This run uses the ASAP7 PDK with modified .lib files. The gates' delay, capacitance and power values were changed, so the results differ from those of the original ASAP7. The other PDK files (.lef, .gds, wire RC) are unchanged.

[config.mk]
export PLATFORM = asap7
export DESIGN_NAME = vga_frame_reader
export DESIGN_NICKNAME = d
export VERILOG_FILES = /design/src/rtl/vga_timing_pkg.sv /design/src/rtl/vga_timing_gen.sv /design/src/rtl/vga_frame_reader.sv
export SDC_FILE = /design/constraint.sdc
export NUM_CORES = 1
export LEC_CHECK = 0
export BC_NLDM_LIB_FILES = /design/modified/asap7sc7p5t_AO_RVT_FF_nldm_211120.lib /design/modified/asap7sc7p5t_INVBUF_RVT_FF_nldm_220122.lib /design/modified/asap7sc7p5t_OA_RVT_FF_nldm_211120.lib /design/modified/asap7sc7p5t_SIMPLE_RVT_FF_nldm_211120.lib /design/modified/asap7sc7p5t_SEQ_RVT_FF_nldm_220123.lib
export BUFFER_PORTS_ARGS = -buffer_cell BUFx4_ASAP7_75t_R
export CORE_MARGIN = 0.75
export CORE_UTILIZATION = 58
export CORNER = BC
export CTS_BUF_LIST = BUFx16f_ASAP7_75t_R
export DETAILED_ROUTE_END_ITERATION = 8
export PLACE_DENSITY = 0.81
export SLEW_MARGIN = 30
export SYNTH_ARGS = -nofsm -noshare
export SYNTH_HDL_FRONTEND = slang
export SYNTH_SLANG_ARGS = --single-unit
[constraint.sdc]
# times in ps, capacitances in fF
create_clock -name clk -period 480 [get_ports clk]
set_input_delay 24 -clock clk [delete_from_list [all_inputs] [get_ports clk]]
set_output_delay 24 -clock clk [all_outputs]
set_load 0.5 [all_outputs]
[src/rtl/vga_timing_pkg.sv]
// Shared 640x480@60 timing defaults, bus widths and the per-pixel tag type
// used by the VGA frame-buffer read path.
package vga_timing_pkg;

    localparam int DEF_H_ACTIVE = 640;
    localparam int DEF_H_FP     = 16;
    localparam int DEF_H_SYNC   = 96;
    localparam int DEF_H_BP     = 48;
    localparam int DEF_V_ACTIVE = 480;
    localparam int DEF_V_FP     = 10;
    localparam int DEF_V_SYNC   = 2;
    localparam int DEF_V_BP     = 33;
    localparam int DEF_H_TOTAL  = DEF_H_ACTIVE + DEF_H_FP + DEF_H_SYNC + DEF_H_BP;
    localparam int DEF_V_TOTAL  = DEF_V_ACTIVE + DEF_V_FP + DEF_V_SYNC + DEF_V_BP;

    localparam int DEF_IMG_W  = 160;
    localparam int DEF_IMG_H  = 120;
    localparam int DEF_WIN_X0 = 160;
    localparam int DEF_WIN_Y0 = 120;

    localparam logic DEF_SYNC_POL = 1'b0;

    localparam int CNT_W  = 10;
    localparam int ADDR_W = 15;
    localparam int RGB_W  = 16;

    localparam logic [ADDR_W-1:0] NO_PIXEL  = 15'h7FFF;
    localparam logic [RGB_W-1:0]  RGB_BLACK = 16'h0000;

    typedef struct packed {
        logic in_win;
        logic hsync;
        logic vsync;
        logic de;
        logic frame_start;
    } pix_tag_t;

    function automatic pix_tag_t idle_tag(input logic sync_pol);
        idle_tag = '{in_win: 1'b0, hsync: ~sync_pol, vsync: ~sync_pol,
                     de: 1'b0, frame_start: 1'b0};
    endfunction

endpackage

[src/rtl/vga_timing_gen.sv]
// Horizontal/vertical pixel counters with raw (undelayed) sync, data-enable
// and end-of-line / end-of-frame strobes.
module vga_timing_gen
    import vga_timing_pkg::*;
#(
    parameter int   H_ACTIVE = DEF_H_ACTIVE,
    parameter int   H_FP     = DEF_H_FP,
    parameter int   H_SYNC   = DEF_H_SYNC,
    parameter int   H_BP     = DEF_H_BP,
    parameter int   V_ACTIVE = DEF_V_ACTIVE,
    parameter int   V_FP     = DEF_V_FP,
    parameter int   V_SYNC   = DEF_V_SYNC,
    parameter int   V_BP     = DEF_V_BP,
    parameter logic SYNC_POL = DEF_SYNC_POL
) (
    input  logic             clk,
    input  logic             rst,
    output logic [CNT_W-1:0] hcnt,
    output logic [CNT_W-1:0] vcnt,
    output logic             hsync_raw,
    output logic             vsync_raw,
    output logic             de_raw,
    output logic             eol,
    output logic             eof
);

    localparam int H_TOTAL = H_ACTIVE + H_FP + H_SYNC + H_BP;
    localparam int V_TOTAL = V_ACTIVE + V_FP + V_SYNC + V_BP;

    localparam logic [CNT_W-1:0] H_LAST   = CNT_W'(H_TOTAL - 1);
    localparam logic [CNT_W-1:0] V_LAST   = CNT_W'(V_TOTAL - 1);
    localparam logic [CNT_W-1:0] H_ACT    = CNT_W'(H_ACTIVE);
    localparam logic [CNT_W-1:0] V_ACT    = CNT_W'(V_ACTIVE);
    localparam logic [CNT_W-1:0] HS_BEGIN = CNT_W'(H_ACTIVE + H_FP);
    localparam logic [CNT_W-1:0] HS_END   = CNT_W'(H_ACTIVE + H_FP + H_SYNC);
    localparam logic [CNT_W-1:0] VS_BEGIN = CNT_W'(V_ACTIVE + V_FP);
    localparam logic [CNT_W-1:0] VS_END   = CNT_W'(V_ACTIVE + V_FP + V_SYNC);

    assign eol = (hcnt == H_LAST);
    assign eof = eol && (vcnt == V_LAST);

    // NOTE: state registers use non-blocking assignments so every flop samples
    // the pre-edge value of its neighbours, independent of statement order.
    always_ff @(posedge clk or posedge rst) begin
        if (rst) begin
            hcnt <= '0;
            vcnt <= '0;
        end else if (eol) begin
            hcnt <= '0;
            vcnt <= (vcnt == V_LAST) ? '0 : vcnt + 1'b1;
        end else begin
            hcnt <= hcnt + 1'b1;
        end
    end

    assign hsync_raw = (hcnt >= HS_BEGIN && hcnt < HS_END) ? SYNC_POL : ~SYNC_POL;
    assign vsync_raw = (vcnt >= VS_BEGIN && vcnt < VS_END) ? SYNC_POL : ~SYNC_POL;
    assign de_raw    = (hcnt < H_ACT) && (vcnt < V_ACT);

endmodule

[src/rtl/vga_frame_reader.sv]
// Display-side frame-buffer reader: VGA timing, 2x-replicated window address
// generation and a fixed 3-cycle pipeline aligning RAM data with sync/de.
module vga_frame_reader
    import vga_timing_pkg::*;
#(
    parameter int   H_ACTIVE = DEF_H_ACTIVE,
    parameter int   H_FP     = DEF_H_FP,
    parameter int   H_SYNC   = DEF_H_SYNC,
    parameter int   H_BP     = DEF_H_BP,
    parameter int   V_ACTIVE = DEF_V_ACTIVE,
    parameter int   V_FP     = DEF_V_FP,
    parameter int   V_SYNC   = DEF_V_SYNC,
    parameter int   V_BP     = DEF_V_BP,
    parameter int   IMG_W    = DEF_IMG_W,
    parameter int   IMG_H    = DEF_IMG_H,
    parameter int   WIN_X0   = DEF_WIN_X0,
    parameter int   WIN_Y0   = DEF_WIN_Y0,
    parameter logic SYNC_POL = DEF_SYNC_POL
) (
    input  logic              clk,
    input  logic              rst,
    output logic [ADDR_W-1:0] ram_addr,
    input  logic [RGB_W-1:0]  ram_rdata,
    output logic [ADDR_W-1:0] pix_addr,
    output logic [RGB_W-1:0]  pix_rgb,
    output logic              hsync,
    output logic              vsync,
    output logic              de,
    output logic              frame_start
);

    localparam logic [CNT_W-1:0]  WIN_X_BEG = CNT_W'(WIN_X0);
    localparam logic [CNT_W-1:0]  WIN_X_END = CNT_W'(WIN_X0 + 2 * IMG_W);
    localparam logic [CNT_W-1:0]  WIN_Y_BEG = CNT_W'(WIN_Y0);
    localparam logic [CNT_W-1:0]  WIN_Y_END = CNT_W'(WIN_Y0 + 2 * IMG_H);
    localparam logic [ADDR_W-1:0] ROW_STEP  = ADDR_W'(IMG_W);
    localparam pix_tag_t          TAG_IDLE  = idle_tag(SYNC_POL);

    logic [CNT_W-1:0]  hcnt;
    logic [CNT_W-1:0]  vcnt;
    logic              hsync_raw;
    logic              vsync_raw;
    logic              de_raw;
    logic              eol;
    logic              eof;

    logic              win_row;
    logic              in_win;
    logic              y_odd;
    logic [CNT_W-2:0]  x_half;
    logic [ADDR_W-1:0] line_base;
    logic [ADDR_W-1:0] addr_next;
    logic [ADDR_W-1:0] addr_d2;
    pix_tag_t          tag_now;
    pix_tag_t          tag_d1;
    pix_tag_t          tag_d2;

    vga_timing_gen #(
        .H_ACTIVE (H_ACTIVE),
        .H_FP     (H_FP),
        .H_SYNC   (H_SYNC),
        .H_BP     (H_BP),
        .V_ACTIVE (V_ACTIVE),
        .V_FP     (V_FP),
        .V_SYNC   (V_SYNC),
        .V_BP     (V_BP),
        .SYNC_POL (SYNC_POL)
    ) u_timing (
        .clk       (clk),
        .rst       (rst),
        .hcnt      (hcnt),
        .vcnt      (vcnt),
        .hsync_raw (hsync_raw),
        .vsync_raw (vsync_raw),
        .de_raw    (de_raw),
        .eol       (eol),
        .eof       (eof)
    );

    assign win_row = (vcnt >= WIN_Y_BEG) && (vcnt < WIN_Y_END);
    assign in_win  = win_row && (hcnt >= WIN_X_BEG) && (hcnt < WIN_X_END);

    // Parity of (vcnt - WIN_Y0) without a subtractor: the second screen line
    // of each buffer row is the one that advances line_base.
    assign y_odd     = vcnt[0] ^ WIN_Y_BEG[0];
    assign x_half    = (CNT_W-1)'((hcnt - WIN_X_BEG) >> 1);
    assign addr_next = line_base + ADDR_W'(x_half);

    assign tag_now = '{in_win:      in_win,
                       hsync:       hsync_raw,
                       vsync:       vsync_raw,
                       de:          de_raw,
                       frame_start: (hcnt == '0) && (vcnt == '0)};

    always_ff @(posedge clk or posedge rst) begin
        if (rst) begin
            line_base <= '0;
        end else if (eof) begin
            line_base <= '0;
        end else if (eol && win_row && y_odd) begin
            line_base <= line_base + ROW_STEP;
        end
    end

    // Tags travel two stages to meet the RAM's one-cycle read latency, then
    // everything is registered together so all outputs share one edge.
    always_ff @(posedge clk or posedge rst) begin
        if (rst) begin
            ram_addr    <= '0;
            tag_d1      <= TAG_IDLE;
            tag_d2      <= TAG_IDLE;
            addr_d2     <= '0;
            pix_addr    <= NO_PIXEL;
            pix_rgb     <= RGB_BLACK;
            hsync       <= ~SYNC_POL;
            vsync       <= ~SYNC_POL;
            de          <= 1'b0;
            frame_start <= 1'b0;
        end else begin
            if (in_win) begin
                ram_addr <= addr_next;
            end
            tag_d1      <= tag_now;
            tag_d2      <= tag_d1;
            addr_d2     <= ram_addr;
            pix_addr    <= tag_d2.in_win ? addr_d2   : NO_PIXEL;
            pix_rgb     <= tag_d2.in_win ? ram_rdata : RGB_BLACK;
            hsync       <= tag_d2.hsync;
            vsync       <= tag_d2.vsync;
            de          <= tag_d2.de;
            frame_start <= tag_d2.frame_start;
        end
    end

endmodule
[asap7_excerpts/config.mk]
# Some lines of asap7/config.mk
# A value set with ?= is a default, which the design's own settings replace.
export DONT_USE_CELLS          = *x1p*_ASAP7* *xp*_ASAP7*
export DONT_USE_CELLS          += SDF* ICG*
export IO_PLACER_H             ?= M4
export IO_PLACER_V             ?= M5
export MIN_ROUTING_LAYER       ?= M2
export MIN_CLK_ROUTING_LAYER   ?= M4
export MAX_ROUTING_LAYER       ?= M7
[asap7_excerpts/tech.lef]
# Some lines of asap7/lef/asap7_tech_1x_201209.lef
LAYER M2
  TYPE ROUTING ;
  DIRECTION HORIZONTAL ;
  WIDTH 0.018 ;
  PITCH 0.045 0.036 ;
END M2
LAYER M3
  TYPE ROUTING ;
  DIRECTION VERTICAL ;
  PITCH 0.036 ;
  WIDTH 0.018 ;
END M3
LAYER M4
  TYPE ROUTING ;
  DIRECTION HORIZONTAL ;
  PITCH 0.048 ;
  WIDTH 0.024 ;
END M4
LAYER M5
  TYPE ROUTING ;
  DIRECTION VERTICAL ;
  PITCH 0.048 ;
  WIDTH 0.024 ;
END M5
LAYER M6
  TYPE ROUTING ;
  DIRECTION HORIZONTAL ;
  PITCH 0.064 ;
  WIDTH 0.032 ;
END M6
LAYER M7
  TYPE ROUTING ;
  DIRECTION VERTICAL ;
  PITCH 0.064 ;
  WIDTH 0.032 ;
  TYPE ROUTING ;
  DIRECTION VERTICAL ;
END M7
# Some lines of asap7/lef/asap7sc7p5t_28_R_1x_220121a.lef
SITE asap7sc7p5t
  CLASS CORE ;
  SIZE 0.054 BY 0.270 ;
END asap7sc7p5t
[asap7_excerpts/setRC.tcl]
# Some lines of asap7/setRC.tcl
# Resistance in kohm and capacitance in fF, per um of wire. Final timing uses extracted values instead.
set_layer_rc -layer M2 -resistance 4.62311E-02 -capacitance 1.84542E-01
set_layer_rc -layer M3 -resistance 3.63251E-02 -capacitance 1.53955E-01
set_layer_rc -layer M4 -resistance 2.03083E-02 -capacitance 1.89434E-01
set_layer_rc -layer M5 -resistance 1.93005E-02 -capacitance 1.71593E-01
set_layer_rc -layer M6 -resistance 1.18619E-02 -capacitance 1.76146E-01
set_layer_rc -layer M7 -resistance 1.25311E-02 -capacitance 1.47030E-01
set_wire_rc -signal -resistance 3.23151E-02 -capacitance 1.73323E-01
set_wire_rc -clock -resistance 5.13971E-02 -capacitance 1.44549E-01
[asap7_excerpts/modified/cells.lib]
/* modified .lib (not the original values) */
/* Excerpt of the modified library that the flow read. Cells: for some kinds of gate, the type with
   the most instances after synthesis of run 1. Some cells of the worst setup path after layout of
   run 1 are included. Delay tables are given for some arcs of that path, cut to the rows and
   columns near its slews and loads. Further tables are examples, with their first few index points
   only. Units and nominal conditions, the same in each file, are given once. Everything else is
   left out. */
/* /design/modified/asap7sc7p5t_AO_RVT_FF_nldm_211120.lib (modified) */
library (asap7sc7p5t_AO_RVT_FF_nldm_211120) {
  delay_model : table_lookup;
  capacitive_load_unit (1,ff);
  leakage_power_unit : "1pW";
  time_unit : "1ps";
  voltage_unit : "1V";
  nom_voltage : 0.77;
  lu_table_template (delay_template_7x7_x1) {
    variable_1 : input_net_transition;
    variable_2 : total_output_net_capacitance;
  }
  cell (AO21x1_ASAP7_75t_R) {
    area : 0.08748;
    leakage_power () {
      value : 191.095;
    }
    pin (Y) {
      direction : output;
      function : "(A1 * A2) + (B)";
      max_capacitance : 46.08;
      timing () {
        related_pin : "A1";
        timing_sense : positive_unate;
        timing_type : combinational;
        cell_rise (delay_template_7x7_x1) {
          index_1 ("5, 10, 20");
          index_2 ("0.72, 1.44, 2.88");
          values ( \
            "10.5827, 12.535, 16.0319", \
            "11.3363, 13.2917, 16.7839", \
            "12.5839, 14.5751, 18.1045" \
          );
        }
      }
    }
    pin (A1) {
      direction : input;
      capacitance : 0.78121;
      rise_capacitance : 0.78121;
      fall_capacitance : 0.770612;
    }
    pin (A2) {
      direction : input;
      capacitance : 0.799058;
      rise_capacitance : 0.799058;
      fall_capacitance : 0.798841;
    }
    pin (B) {
      direction : input;
      capacitance : 0.799423;
      rise_capacitance : 0.789791;
      fall_capacitance : 0.799423;
    }
  }
}
/* /design/modified/asap7sc7p5t_INVBUF_RVT_FF_nldm_220122.lib (modified) */
library (asap7sc7p5t_INVBUF_RVT_FF_nldm_211120) {
  lu_table_template (delay_template_7x7_x1) {
    variable_1 : input_net_transition;
    variable_2 : total_output_net_capacitance;
  }
  power_lut_template (power_template_7x7_x1) {
    variable_1 : input_transition_time;
    variable_2 : total_output_net_capacitance;
  }
  cell (BUFx2_ASAP7_75t_R) {
    area : 0.0729;
    leakage_power () {
      value : 196.572;
    }
    pin (Y) {
      direction : output;
      function : "A";
      max_capacitance : 92.16;
      timing () {
        related_pin : "A";
        timing_sense : positive_unate;
        timing_type : combinational;
        cell_rise (delay_template_7x7_x1) {
          index_1 ("5, 10");
          index_2 ("1.44, 2.88, 5.76");
          values ( \
            "13.603, 16.0545, 20.4017", \
            "15.2375, 17.6828, 22.0326" \
          );
        }
      }
    }
    pin (A) {
      direction : input;
      capacitance : 0.842481;
      rise_capacitance : 0.842481;
      fall_capacitance : 0.841991;
    }
  }
  cell (INVx1_ASAP7_75t_R) {
    area : 0.04374;
    leakage_power () {
      value : 48.5981;
    }
    pin (Y) {
      direction : output;
      function : "!A";
      max_capacitance : 46.08;
      timing () {
        related_pin : "A";
        timing_sense : negative_unate;
        timing_type : combinational;
        cell_rise (delay_template_7x7_x1) {
          index_1 ("5, 10, 20");
          index_2 ("0.72, 1.44");
          values ( \
            "4.68473, 6.46604", \
            "6.01789, 7.98289", \
            "7.90457, 10.5147" \
          );
        }
      }
      internal_power () {
        related_pin : "A";
        rise_power (power_template_7x7_x1) {
          index_1 ("5, 10, 20");
          index_2 ("0.72, 1.44, 2.88");
          values ( \
            "0.213876, 0.220273, 0.225521", \
            "0.205926, 0.209776, 0.213672", \
            "0.208703, 0.210207, 0.211462" \
          );
        }
      }
    }
    pin (A) {
      direction : input;
      capacitance : 0.711065;
      rise_capacitance : 0.711025;
      fall_capacitance : 0.711065;
    }
  }
}
/* /design/modified/asap7sc7p5t_OA_RVT_FF_nldm_211120.lib (modified) */
library (asap7sc7p5t_OA_RVT_FF_nldm_211120) {
  lu_table_template (delay_template_7x7_x1) {
    variable_1 : input_net_transition;
    variable_2 : total_output_net_capacitance;
  }
  cell (OAI21x1_ASAP7_75t_R) {
    area : 0.11664;
    leakage_power () {
      value : 166.666;
    }
    pin (Y) {
      direction : output;
      function : "(!A1 * !A2) + (!B)";
      max_capacitance : 46.08;
      timing () {
        related_pin : "A1";
        timing_sense : negative_unate;
        timing_type : combinational;
        cell_rise (delay_template_7x7_x1) {
          index_1 ("5, 10, 20");
          index_2 ("0.72, 1.44");
          values ( \
            "7.6241, 9.54004", \
            "9.12952, 11.0154", \
            "11.6419, 13.9745" \
          );
        }
      }
    }
    pin (A1) {
      direction : input;
      capacitance : 1.84642;
      rise_capacitance : 1.84642;
      fall_capacitance : 1.82513;
    }
    pin (A2) {
      direction : input;
      capacitance : 1.60759;
      rise_capacitance : 1.60564;
      fall_capacitance : 1.60759;
    }
    pin (B) {
      direction : input;
      capacitance : 2.05455;
      rise_capacitance : 2.05362;
      fall_capacitance : 2.05455;
    }
  }
}
/* /design/modified/asap7sc7p5t_SIMPLE_RVT_FF_nldm_211120.lib (modified) */
library (asap7sc7p5t_SIMPLE_RVT_FF_nldm_250407) {
  lu_table_template (delay_template_7x7) {
    variable_1 : input_net_transition;
    variable_2 : total_output_net_capacitance;
  }
  power_lut_template (power_template_7x7) {
    variable_1 : input_transition_time;
    variable_2 : total_output_net_capacitance;
  }
  cell (AND2x2_ASAP7_75t_R) {
    area : 0.08748;
    cell_leakage_power : 108.754;
    leakage_power () {
      value : 108.754;
    }
    pin (Y) {
      direction : output;
      function : "(A * B)";
      max_capacitance : 92.16;
      internal_power () {
        related_pin : "B";
        rise_power (power_template_7x7) {
          index_1 ("5, 10, 20");
          index_2 ("1.44, 2.88");
          values ( \
            "0.502402, 0.519179", \
            "0.494806, 0.50947", \
            "0.485245, 0.494316" \
          );
        }
      }
    }
    pin (A) {
      direction : input;
      capacitance : 0.786083;
      rise_capacitance : 0.786083;
      fall_capacitance : 0.770388;
    }
    pin (B) {
      direction : input;
      capacitance : 0.802045;
      rise_capacitance : 0.800833;
      fall_capacitance : 0.802045;
    }
  }
  cell (AND3x1_ASAP7_75t_R) {
    area : 0.08748;
    pin (Y) {
      direction : output;
      function : "(A * B * C)";
      max_capacitance : 46.08;
      timing () {
        related_pin : "C";
        timing_sense : positive_unate;
        timing_type : combinational;
        cell_fall (delay_template_7x7) {
          index_1 ("10, 20");
          index_2 ("0.72, 1.44");
          values ( \
            "14.9371, 17.1612", \
            "18.211, 20.472" \
          );
        }
      }
    }
    pin (A) {
      direction : input;
      capacitance : 0.908118;
      rise_capacitance : 0.906867;
      fall_capacitance : 0.908118;
    }
    pin (B) {
      direction : input;
      capacitance : 0.851301;
      rise_capacitance : 0.851301;
      fall_capacitance : 0.835774;
    }
    pin (C) {
      direction : input;
      capacitance : 0.89713;
      rise_capacitance : 0.89713;
      fall_capacitance : 0.880534;
    }
  }
  cell (MAJx2_ASAP7_75t_R) {
    area : 0.13122;
    cell_leakage_power : 320.367;
    leakage_power () {
      value : 320.367;
    }
    pin (Y) {
      direction : output;
      function : "(A * B) + (A * C) + (B * C)";
      max_capacitance : 92.16;
      timing () {
        related_pin : "A";
        timing_sense : positive_unate;
        timing_type : combinational;
        cell_rise (delay_template_7x7) {
          index_1 ("5, 10, 20");
          index_2 ("1.44, 2.88");
          values ( \
            "15.4061, 17.7897", \
            "16.7451, 19.125", \
            "19.3938, 21.7666" \
          );
        }
      }
    }
    pin (A) {
      direction : input;
      capacitance : 0.759102;
      rise_capacitance : 0.759102;
      fall_capacitance : 0.75875;
    }
    pin (B) {
      direction : input;
      capacitance : 1.4383;
      rise_capacitance : 1.4256;
      fall_capacitance : 1.4383;
    }
    pin (C) {
      direction : input;
      capacitance : 1.23862;
      rise_capacitance : 1.23569;
      fall_capacitance : 1.23862;
    }
  }
  cell (NAND2x1_ASAP7_75t_R) {
    area : 0.08748;
    cell_leakage_power : 164.301;
    leakage_power () {
      value : 164.301;
    }
    pin (Y) {
      direction : output;
      function : "(!A) + (!B)";
      max_capacitance : 46.08;
      timing () {
        related_pin : "A";
        timing_sense : negative_unate;
        timing_type : combinational;
        cell_rise (delay_template_7x7) {
          index_1 ("5, 10, 20");
          index_2 ("0.72, 1.44, 2.88");
          values ( \
            "10.3141, 12.9771, 18.1536", \
            "12.494, 15.1729, 20.3846", \
            "16.3514, 19.5389, 24.9561" \
          );
        }
      }
    }
    pin (A) {
      direction : input;
      capacitance : 1.15451;
      rise_capacitance : 1.15451;
      fall_capacitance : 1.11848;
    }
    pin (B) {
      direction : input;
      capacitance : 1.15619;
      rise_capacitance : 1.15447;
      fall_capacitance : 1.15619;
    }
  }
  cell (NOR2x1_ASAP7_75t_R) {
    area : 0.08748;
    cell_leakage_power : 55.5062;
    leakage_power () {
      value : 55.5062;
    }
    pin (Y) {
      direction : output;
      function : "(!A * !B)";
      max_capacitance : 46.08;
      timing () {
        related_pin : "A";
        timing_sense : negative_unate;
        timing_type : combinational;
        cell_rise (delay_template_7x7) {
          index_1 ("5, 10");
          index_2 ("0.72, 1.44, 2.88");
          values ( \
            "5.49154, 7.02048, 10.0109", \
            "6.47794, 8.05568, 11.061" \
          );
        }
      }
    }
    pin (A) {
      direction : input;
      capacitance : 1.23107;
      rise_capacitance : 1.18961;
      fall_capacitance : 1.23107;
    }
    pin (B) {
      direction : input;
      capacitance : 1.24773;
      rise_capacitance : 1.24773;
      fall_capacitance : 1.24552;
    }
  }
  cell (OR3x1_ASAP7_75t_R) {
    area : 0.08748;
    cell_leakage_power : 86.64;
    leakage_power () {
      value : 86.64;
    }
    pin (Y) {
      direction : output;
      function : "(A) + (B) + (C)";
      max_capacitance : 46.08;
      timing () {
        related_pin : "C";
        timing_sense : positive_unate;
        timing_type : combinational;
        cell_fall (delay_template_7x7) {
          index_1 ("40, 80, 160");
          index_2 ("0.72, 1.44");
          values ( \
            "34.592, 38.2596", \
            "40.1276, 43.9453", \
            "49.4196, 53.5154" \
          );
        }
      }
    }
    pin (A) {
      direction : input;
      capacitance : 0.653695;
      rise_capacitance : 0.653695;
      fall_capacitance : 0.652467;
    }
    pin (B) {
      direction : input;
      capacitance : 0.613187;
      rise_capacitance : 0.60146;
      fall_capacitance : 0.613187;
    }
    pin (C) {
      direction : input;
      capacitance : 0.646268;
      rise_capacitance : 0.633163;
      fall_capacitance : 0.646268;
    }
  }
  cell (OR5x1_ASAP7_75t_R) {
    area : 0.11664;
    pin (Y) {
      direction : output;
      function : "(A) + (B) + (C) + (D) + (E)";
      max_capacitance : 46.08;
      timing () {
        related_pin : "A";
        timing_sense : positive_unate;
        timing_type : combinational;
        cell_fall (delay_template_7x7) {
          index_1 ("80, 160");
          index_2 ("11.52, 23.04");
          values ( \
            "101.29, 139.475", \
            "116.968, 155.527" \
          );
        }
      }
      timing () {
        related_pin : "B";
        timing_sense : positive_unate;
        timing_type : combinational;
        cell_fall (delay_template_7x7) {
          index_1 ("20, 40, 80, 160");
          index_2 ("2.88, 5.76, 11.52");
          values ( \
            "54.1522, 65.9819, 86.4672", \
            "59.9044, 71.7695, 92.3142", \
            "68.8602, 80.9797, 101.917", \
            "83.3005, 95.58, 116.498" \
          );
        }
      }
      timing () {
        related_pin : "C";
        timing_sense : positive_unate;
        timing_type : combinational;
        cell_fall (delay_template_7x7) {
          index_1 ("40, 80");
          index_2 ("2.88, 5.76, 11.52");
          values ( \
            "61.3777, 73.237, 93.7519", \
            "68.5866, 80.7573, 101.642" \
          );
        }
      }
    }
    pin (A) {
      direction : input;
      capacitance : 0.56734;
      rise_capacitance : 0.56734;
      fall_capacitance : 0.565436;
    }
    pin (B) {
      direction : input;
      capacitance : 0.522478;
      rise_capacitance : 0.511084;
      fall_capacitance : 0.522478;
    }
    pin (C) {
      direction : input;
      capacitance : 0.520474;
      rise_capacitance : 0.508527;
      fall_capacitance : 0.520474;
    }
    pin (D) {
      direction : input;
      capacitance : 0.52088;
      rise_capacitance : 0.508005;
      fall_capacitance : 0.52088;
    }
    pin (E) {
      direction : input;
      capacitance : 0.561649;
      rise_capacitance : 0.547954;
      fall_capacitance : 0.561649;
    }
  }
  cell (TIEHIx1_ASAP7_75t_R) {
    area : 0.04374;
    cell_leakage_power : 1.02052;
    leakage_power () {
      value : 1.02052;
    }
    pin (H) {
      direction : output;
      function : "1";
    }
  }
  cell (XNOR2x2_ASAP7_75t_R) {
    area : 0.16038;
    cell_leakage_power : 375.107;
    leakage_power () {
      value : 375.107;
    }
    pin (Y) {
      direction : output;
      function : "(A * B) + (!A * !B)";
      max_capacitance : 92.16;
      timing () {
        related_pin : "A";
        timing_sense : non_unate;
        timing_type : combinational;
        cell_rise (delay_template_7x7) {
          index_1 ("5, 10");
          index_2 ("1.44, 2.88");
          values ( \
            "18.8691, 20.9325", \
            "19.9205, 21.9888" \
          );
        }
      }
    }
    pin (A) {
      direction : input;
      capacitance : 1.63418;
      rise_capacitance : 1.6245;
      fall_capacitance : 1.63418;
    }
    pin (B) {
      direction : input;
      capacitance : 1.53165;
      rise_capacitance : 1.53165;
      fall_capacitance : 1.38651;
    }
  }
}
/* /design/modified/asap7sc7p5t_SEQ_RVT_FF_nldm_220123.lib (modified) */
library (asap7sc7p5t_SEQ_RVT_FF_nldm_220123) {
  lu_table_template (delay_template_7x7) {
    variable_1 : input_net_transition;
    variable_2 : total_output_net_capacitance;
  }
  power_lut_template (passive_power_template_7x1) {
    variable_1 : input_transition_time;
  }
  cell (DFFASRHQNx1_ASAP7_75t_R) {
    area : 0.37908;
    leakage_power () {
      value : 324.141;
    }
    pin (QN) {
      direction : output;
      function : "IQN";
      max_capacitance : 46.08;
      timing () {
        related_pin : "CLK";
        timing_sense : non_unate;
        timing_type : rising_edge;
        cell_fall (delay_template_7x7) {
          index_1 ("10, 20");
          index_2 ("5.76, 11.52");
          values ( \
            "76.4609, 96.9673", \
            "80.1636, 100.667" \
          );
        }
      }
    }
    pin (CLK) {
      direction : input;
      capacitance : 0.62894;
      rise_capacitance : 0.62894;
      fall_capacitance : 0.628698;
      internal_power () {
        when : "(!D * !RESETN * !SETN * !QN)";
        rise_power (passive_power_template_7x1) {
          index_1 ("5, 10, 20");
          values ( \
            "0.424815, 0.418668, 0.412714" \
          );
        }
      }
    }
    pin (D) {
      direction : input;
      capacitance : 0.779286;
      rise_capacitance : 0.779286;
      fall_capacitance : 0.775639;
    }
    pin (RESETN) {
      direction : input;
      capacitance : 1.00364;
      rise_capacitance : 1.00364;
      fall_capacitance : 1.00038;
    }
    pin (SETN) {
      direction : input;
      capacitance : 1.45558;
      rise_capacitance : 1.45264;
      fall_capacitance : 1.45558;
    }
    ff (IQN,IQNN) {
      clear : "!SETN";
      clocked_on : "CLK";
      next_state : "!D";
      preset : "!RESETN";
    }
  }
}
(results with the modified .lib)
; ---- The excerpt's cells in the synthesized netlist of run 1
[synth_cells_by_type]
columns = cell_type, count, total_area_um2
row1 = DFFASRHQNx1, 105, 39.803
row2 = INVx1, 84, 3.674
row3 = AND2x2, 31, 2.712
row4 = NAND2x1, 30, 2.624
row5 = AO21x1, 19, 1.662
row6 = BUFx2, 17, 1.239
row7 = OR3x1, 16, 1.400
row8 = AND3x1, 15, 1.312
row9 = XNOR2x2, 14, 2.245
row10 = OAI21x1, 12, 1.400
row11 = OR5x1, 8, 0.933
row12 = NOR2x1, 6, 0.525
row13 = MAJx2, 3, 0.394
row14 = TIEHIx1, 1, 0.044
row15 = types not in the excerpt (18), 72, 8.806
row16 = total, 433, 68.774

; ---- Cell delays on the worst setup path of the routed design of run 1
; With extracted wires. A load is pins plus wire; the timer also models wire resistance, so a delay can differ from the table's value at that load.
[layout_launch]
kind = reg2reg
launch_clk_at_ps = 46.6
[layout_arcs]
columns = cell_type, pins, edge_in_out, input_wire_delay_ps, in_slew_ps, fanout, load_fF, cell_delay_ps
row1 = DFFASRHQNx1, CLK to QN, rise to fall, 0.0, 14.5, 6, 6.82, 81.6
row2 = OR5x1, B to Y, fall to fall, 0.5, 62.2, 8, 6.16, 77.9
row3 = OR5x1, C to Y, fall to fall, 0.9, 56.6, 10, 10.13, 90.6
row4 = OR5x1, A to Y, fall to fall, 2.2, 86.7, 10, 12.48, 104.8
row5 = OR3x1, C to Y, fall to fall, 1.5, 100.8, 1, 1.06, 44.3
row6 = AND3x1, C to Y, fall to fall, 0.1, 16.2, 1, 0.84, 17.3
[layout_capture]
arrival_time_ps = 468.5
required_time_ps = 519.2
slack_ps = 50.7

(results with the modified .lib)
==> out/qor.txt, run 1 <==
outcome: completed
floorplan core area: 117 µm²
Worst Path Arrival: 469 ps
Hold Path Class: in2reg
I/O Buffers: 67
Worst-Margin Slew: 198 ps
worst min-delay path startpoint: ram_rdata[0]
CTS Root Cell: BUFx16f
vias in the first global route: 4108
Final Cycle Share: 89.4%
post_cts resized: 0
Synth Warn #: 1
slowest stage cell, crit path: OR5x1
Clock Pin Slew Worst Setup and Hold Paths: 15 ps
Worst Path Max Fanout: 10
Antenna Nets Post-Route: 0
fin crit period: 429 ps
DR iter-0 viols: 87
routed wire length: 1170 µm
most frequent cells in the layout: 105 x DFFASRHQNx1, 105 x TIEHIx1, 83 x INVx1
crit path buf inv count: 0
Diodes inserted: 0
synth unique cells: 32
post-synthesis sequential area ratio: 57.9%
mapped cell area: 68.8 µm²
DP Cell Count: 674
Worst Hold Path Cells: 3
Worst Setup Start Kind: flop
Max Freq: 2330 MHz
Final Core Density: 75.4%
Overall Global Routing Usage: 9.73%
DPL Wire Length: 791 µm
R2R depth: 5
wire length per cell: 1.65 µm
CP max stage delay: 105 ps
max-cap check violation count: 0
total global routing overflow: 0
largest net degree at the start of global routing: 37
Crit. End Element: flop
Crit path top cell by count: OR5x1
CTS sink cnt: 105
Crit Path Category: reg2reg
CTS buffer count: 9
# IOs: 68
endpoints failing hold: 0
ys async rst share: 100%
max-slew violations: 0
Avg Cell Area, Syn: 0.159 µm²
Die Y: 12.4 µm
CTS tree: built
RR Endpoint: line_base[12]
latest clock arrival within the worst-skew pair: 47 ps
final setup vio count: 0
Post-synth top flop: DFFASRHQNx1
DR vias: 4400
H-tree depth: 3
Setup Skew: 5.27 ps
initial core utilization: 58.7%
R2R Setup Slk: 51 ps
FF+latch count, synth: 105
Finished Layout Cells: 708
Req. time, crit path: 519 ps
gpl congestion: 0.536
Via density: 6.21
Static Leakage: 89.9 nW
RSZ-0062 raised after global routing: false
CP Cell Sequence: OR5x1 -> OR5x1 -> OR5x1 -> OR3x1 -> AND3x1
Crit path max-delay family: simple AND/OR/NAND/NOR gates
DRC Markers: 0
Peak VDD IR: 6.22 mV
hold_ws: 7.45 ps
Synth-to-Final Area Change: 28.6%
Die W: 12.4 µm
Mapped Cells: 433
first-pass GRT wire length: 1920 µm
layout cell share with drive strength beyond 1: 31.4%
headroom to the max-slew limit: 38.1%
PD cells: 7460 nW/µm²
die area: 153 µm²
setup_tns: 0 ps
Hold EP: pix_rgb[0]
net count reported at finish: 641
drt pass-1 iters: 3
Worst R2R Start: u_timing.hcnt[1]
std cell rows: 40
Max Root-Sink Buffers: 2
where the power goes:
group	leakage [nW]	switching, W	total (W)	internal (W)
logic	63.0	0.0000204	0.0000302	0.00000969
registers	19.2	0	0.000260	0.000260
clock network	7.72	0.000180	0.000369	0.000189
total	89.9	0.000200	0.000659	0.000459
worst min-delay path: stages:
cell	delay, ps
BUFx2	12
BUFx4	18
AND2x2	15
stage by stage:
step / instance area, µm² / setup slack [ps] / power [W]
after global placement: 81.7 / 66.9 / 0.000289
after CTS: 88.4 / 54.1 / 0.000660
after global routing: 88.4 / 41.2 / 0.000674
final: 88.4 / 50.7 / 0.000659
after detailed placement: 82.6 / 61.8 / 0.000292
after floorplan: 73.3 / 98.7 / 0.000283
layer usage:
metal	routed length, µm	up-vias	share of wire, %	GRT usage, %
M1	-	1647	-	-
M2	384	2472	33	21.9
M3	628	244	54	20.7
M4	124	37	11	2.26
M5	29	0	2.5	3.11
M6	0	0	0	0
M7	0	-	0	0
cells by family (layout without fill, tap and decap cells):
group | after synthesis | after routing | synth area share (%)
and+or+nand+nor | 141 | 141 | 19.2
DFF | 105 | 105 | 57.9
buffers and inverters | 105 | 196 | 7.61
AOI/OAI and AO/OA | 56 | 56 | 9.54
xor gates and xnor gates | 22 | 22 | 5.13
adders and majority gates | 3 | 3 | 0.572
other | 1 | 105 | 0.0636
synth_stat cells (all sizes together) (5+ instances only):
library cell / number / area [µm²]
OAI21: 12 / 1.40
XNOR2: 14 / 2.25
BUF: 20 / 1.50
OR4: 8 / 0.816
OR3: 19 / 1.71
NAND2: 30 / 2.62
AND3: 15 / 1.31
AND4: 8 / 0.816
AND2: 32 / 2.86
NOR2: 6 / 0.525
OR5: 8 / 0.933
OA21: 9 / 0.919
AO21: 19 / 1.66
DFFASRHQN: 105 / 39.8
INV: 85 / 3.73
AOI211: 5 / 0.875
XOR2: 8 / 1.28
OR2: 9 / 0.787
flip-flops by register name, summed over array words and instances (netlist names), 5 cells and up:
name	cells
ram_addr	15
line_base	10
u_timing.hcnt	10
u_timing.vcnt	10
pix_addr	15
tag_d1	5
addr_d2	15
tag_d2	5
pix_rgb	16
worst max-delay path by stage:
stage | start | to | slack, ps | cells past startpoint
3_3_place_gp | u_timing.hcnt[1] | u_timing.vcnt[9] | 67 | 7
3_5_place_dp | u_timing.hcnt[1] | line_base[12] | 62 | 5
5_1_grt | u_timing.hcnt[1] | line_base[12] | 41 | 5
2_1_floorplan | rst | hsync | 99 | 1
4_1_cts | u_timing.hcnt[1] | line_base[12] | 54 | 5
6_report | u_timing.hcnt[1] | line_base[12] | 51 | 5
final cells by class:
class | count | area [µm²]
clock buffers | 9 | 2.89
clock inverters | 7 | 1.62
fillers | 509 | 28.8
inverters | 85 | 3.76
multi-input cells | 222 | 23.7
flip-flops and latches | 105 | 39.8
well taps | 80 | 2.33
tie cells | 105 | 4.59
repair buffers | 95 | 9.72
timing repair:
action / 4_1_cts / 5_1_grt
hold endpoints to repair: 24 / 0
hold buffers: 18 / 0
setup buffers: 0 / 0
No activity file was read; power rests on OpenSTA's default activity.
==> inputs of run 2 (changes only) <==
--- a/config.mk
+++ b/config.mk
@@ -13,6 +13,7 @@
 export CTS_BUF_LIST = BUFx16f_ASAP7_75t_R
 export DETAILED_ROUTE_END_ITERATION = 8
 export PLACE_DENSITY = 0.81
+export RECOVER_POWER = 25
 export SLEW_MARGIN = 30
 export SYNTH_ARGS = -nofsm -noshare
 export SYNTH_HDL_FRONTEND = slang
(results with the modified .lib)
==> run 2 against run 1 <==
Net effect:
- routed wire length is the same
- highest routed layer unchanged
- design area down 0.45%
- die area did not move
- core utilization down 0.34 points
- combinational power down 5%
==> out/qor.txt, run 2 (synthesis results as in run 1) <==
endpoints failing hold: 0
DR iter-0 viols: 83
latest clock arrival within the worst-skew pair: 47 ps
Antenna Nets Post-Route: 0
most frequent cells in the layout: 105 x DFFASRHQNx1, 105 x TIEHIx1, 84 x INVx1
max-slew violations: 0
Max Freq: 2330 MHz
fin area: 88.0 µm²
Post-CTS Setup Repair Bufs: 0
total global routing overflow: 0
DPL Wire Length: 791 µm
DRC Markers: 0
Worst-Margin Slew: 198 ps
routed wire length: 1170 µm
RSZ-0062 raised after global routing: false
crit path buf inv count: 0
Static Leakage: 88.9 nW
max reg flops: 16
Crit Path Category: reg2reg
slowest stage cell, crit path: OR5x1
initial core utilization: 58.7%
Crit path max-delay family: simple AND/OR/NAND/NOR gates
Setup Skew: 5.06 ps
max-cap check violation count: 0
Worst Setup Start Kind: flop
Overall Global Routing Usage: 9.73%
Crit. End Element: flop
CTS sink cnt: 105
Clock Pin Slew Worst Setup and Hold Paths: 14 ps
Final Cycle Share: 89.5%
I/O Buffers: 67
Comb power frac: 4.4%
outcome: completed
Peak VDD IR: 6.22 mV
fin crit period: 430 ps
Top reg by flops: pix_rgb
headroom to the max-slew limit: 38.1%
NetSw: 0.000200 W
Req. time, crit path: 519 ps
Worst Path Max Fanout: 10
vias in the first global route: 4108
placed inst area: 82.6 µm²
final setup vio count: 0
setup_tns: 0 ps
Die Y: 12.4 µm
net count reported at finish: 641
Diodes inserted: 0
CTS tree: built
first-pass GRT wire length: 1920 µm
clock power share: 56.2%
Worst Path Arrival: 469 ps
H-tree depth: 3
Synth-to-Final Area Change: 28.0%
drt pass-1 iters: 3
std cell rows: 40
CTS buffer count: 9
post_cts resized: 0
DR vias: 4386
floorplan core area: 117 µm²
Crit path top cell by count: OR5x1
die area: 153 µm²
Int Pwr: 0.000458 W
CTS Root Cell: BUFx16f
layout cell share with drive strength beyond 1: 31.2%
Die W: 12.4 µm
Max Root-Sink Buffers: 2
wire length per cell: 1.65 µm
CP Cell Sequence: OR5x1 -> OR5x1 -> OR5x1 -> OR3x1 -> AND3x1
# IOs: 68
largest net degree at the start of global routing: 37
gpl congestion: 0.536
Seq pwr share: 39.5%
Via density: 6.19
PD cells: 7480 nW/µm²
Hold Path Class: in2reg
Sw Share: 30.4%
CP max stage delay: 105 ps
[run 2: cell count changes in the layout (fill, tap and decap cells not counted)]
cell | before | now
BUFx2 | 18 | 19
INVx1 | 83 | 84
INVx3 | 2 | 1
BUFx24 | 2 | 1
[run 2: layer usage]
metal / vias to the layer above / wire length (µm) / track usage [%]
M2: 2455 / 385 / 21.9
M1: 1647 / - / -
M3: 249 / 631 / 20.7
M7: - / 0 / 0
M6: 0 / 0 / 0
M5: 0 / 29 / 3.11
M4: 35 / 121 / 2.26
[run 2: layout make-up]
type,instances,area (µm²)
Sequential cell,105,39.8
Fill cell,513,29.2
Multi-Input combinational cell,222,23.7
Timing Repair Buffer,95,9.36
Tie cell,105,4.59
Inverter,85,3.73
Clock buffer,9,2.89
Tap cell,80,2.33
Clock inverter,7,1.62
[run 2: worst paths after layout]
check / from / end / slack, ps / cells past startpoint
min reg2reg: tag_d1[3] / tag_d2[3] / 37 / 1
max: u_timing.hcnt[1] / line_base[12] / 50 / 5
max reg2reg: u_timing.hcnt[1] / line_base[12] / 50 / 5
min: ram_rdata[0] / pix_rgb[0] / 7 / 3
min in group asynchronous: rst / pix_addr[13] / 30 / 4
max in group asynchronous: rst / tag_d1[2] / 252 / 6
[run 2: worst reg2reg max path: stages (launching register included)]
cell and delay [ps]:
DFFASRHQNx1 82, OR5x1 79, OR5x1 91, OR5x1 107, OR3x1 46, AND3x1 17
[run 2: stage by stage]
step	hold WS [ps]	instances	utilization, %	total power (W)	worst slack [ps]
finish	7.45	708	75.1	0.000658	50.4
global placement	39.6	672	69.7	0.000289	66.9
global route	5.53	708	75.1	0.000672	41.2
floorplan	24.4	537	-	0.000283	98.7
detailed placement	37.9	674	70.5	0.000292	61.8
CTS	5.55	708	75.4	0.000660	54.1
[run 2: power by group through the flow]
stage	clock (W)	combinational, W	sequential (W)
6_report	0.000370	0.0000288	0.000260
5_1_grt	0.000383	0.0000305	0.000259
2_1_floorplan	0	0.0000160	0.000267
4_1_cts	0.000371	0.0000296	0.000260
3_3_place_gp	0	0.0000225	0.000266
3_5_place_dp	0	0.0000259	0.000266
[run 2: timing repair]
item	CTS	global route
setup endpoints to repair	0	0
hold buffers	18	0
hold endpoints to repair	24	0
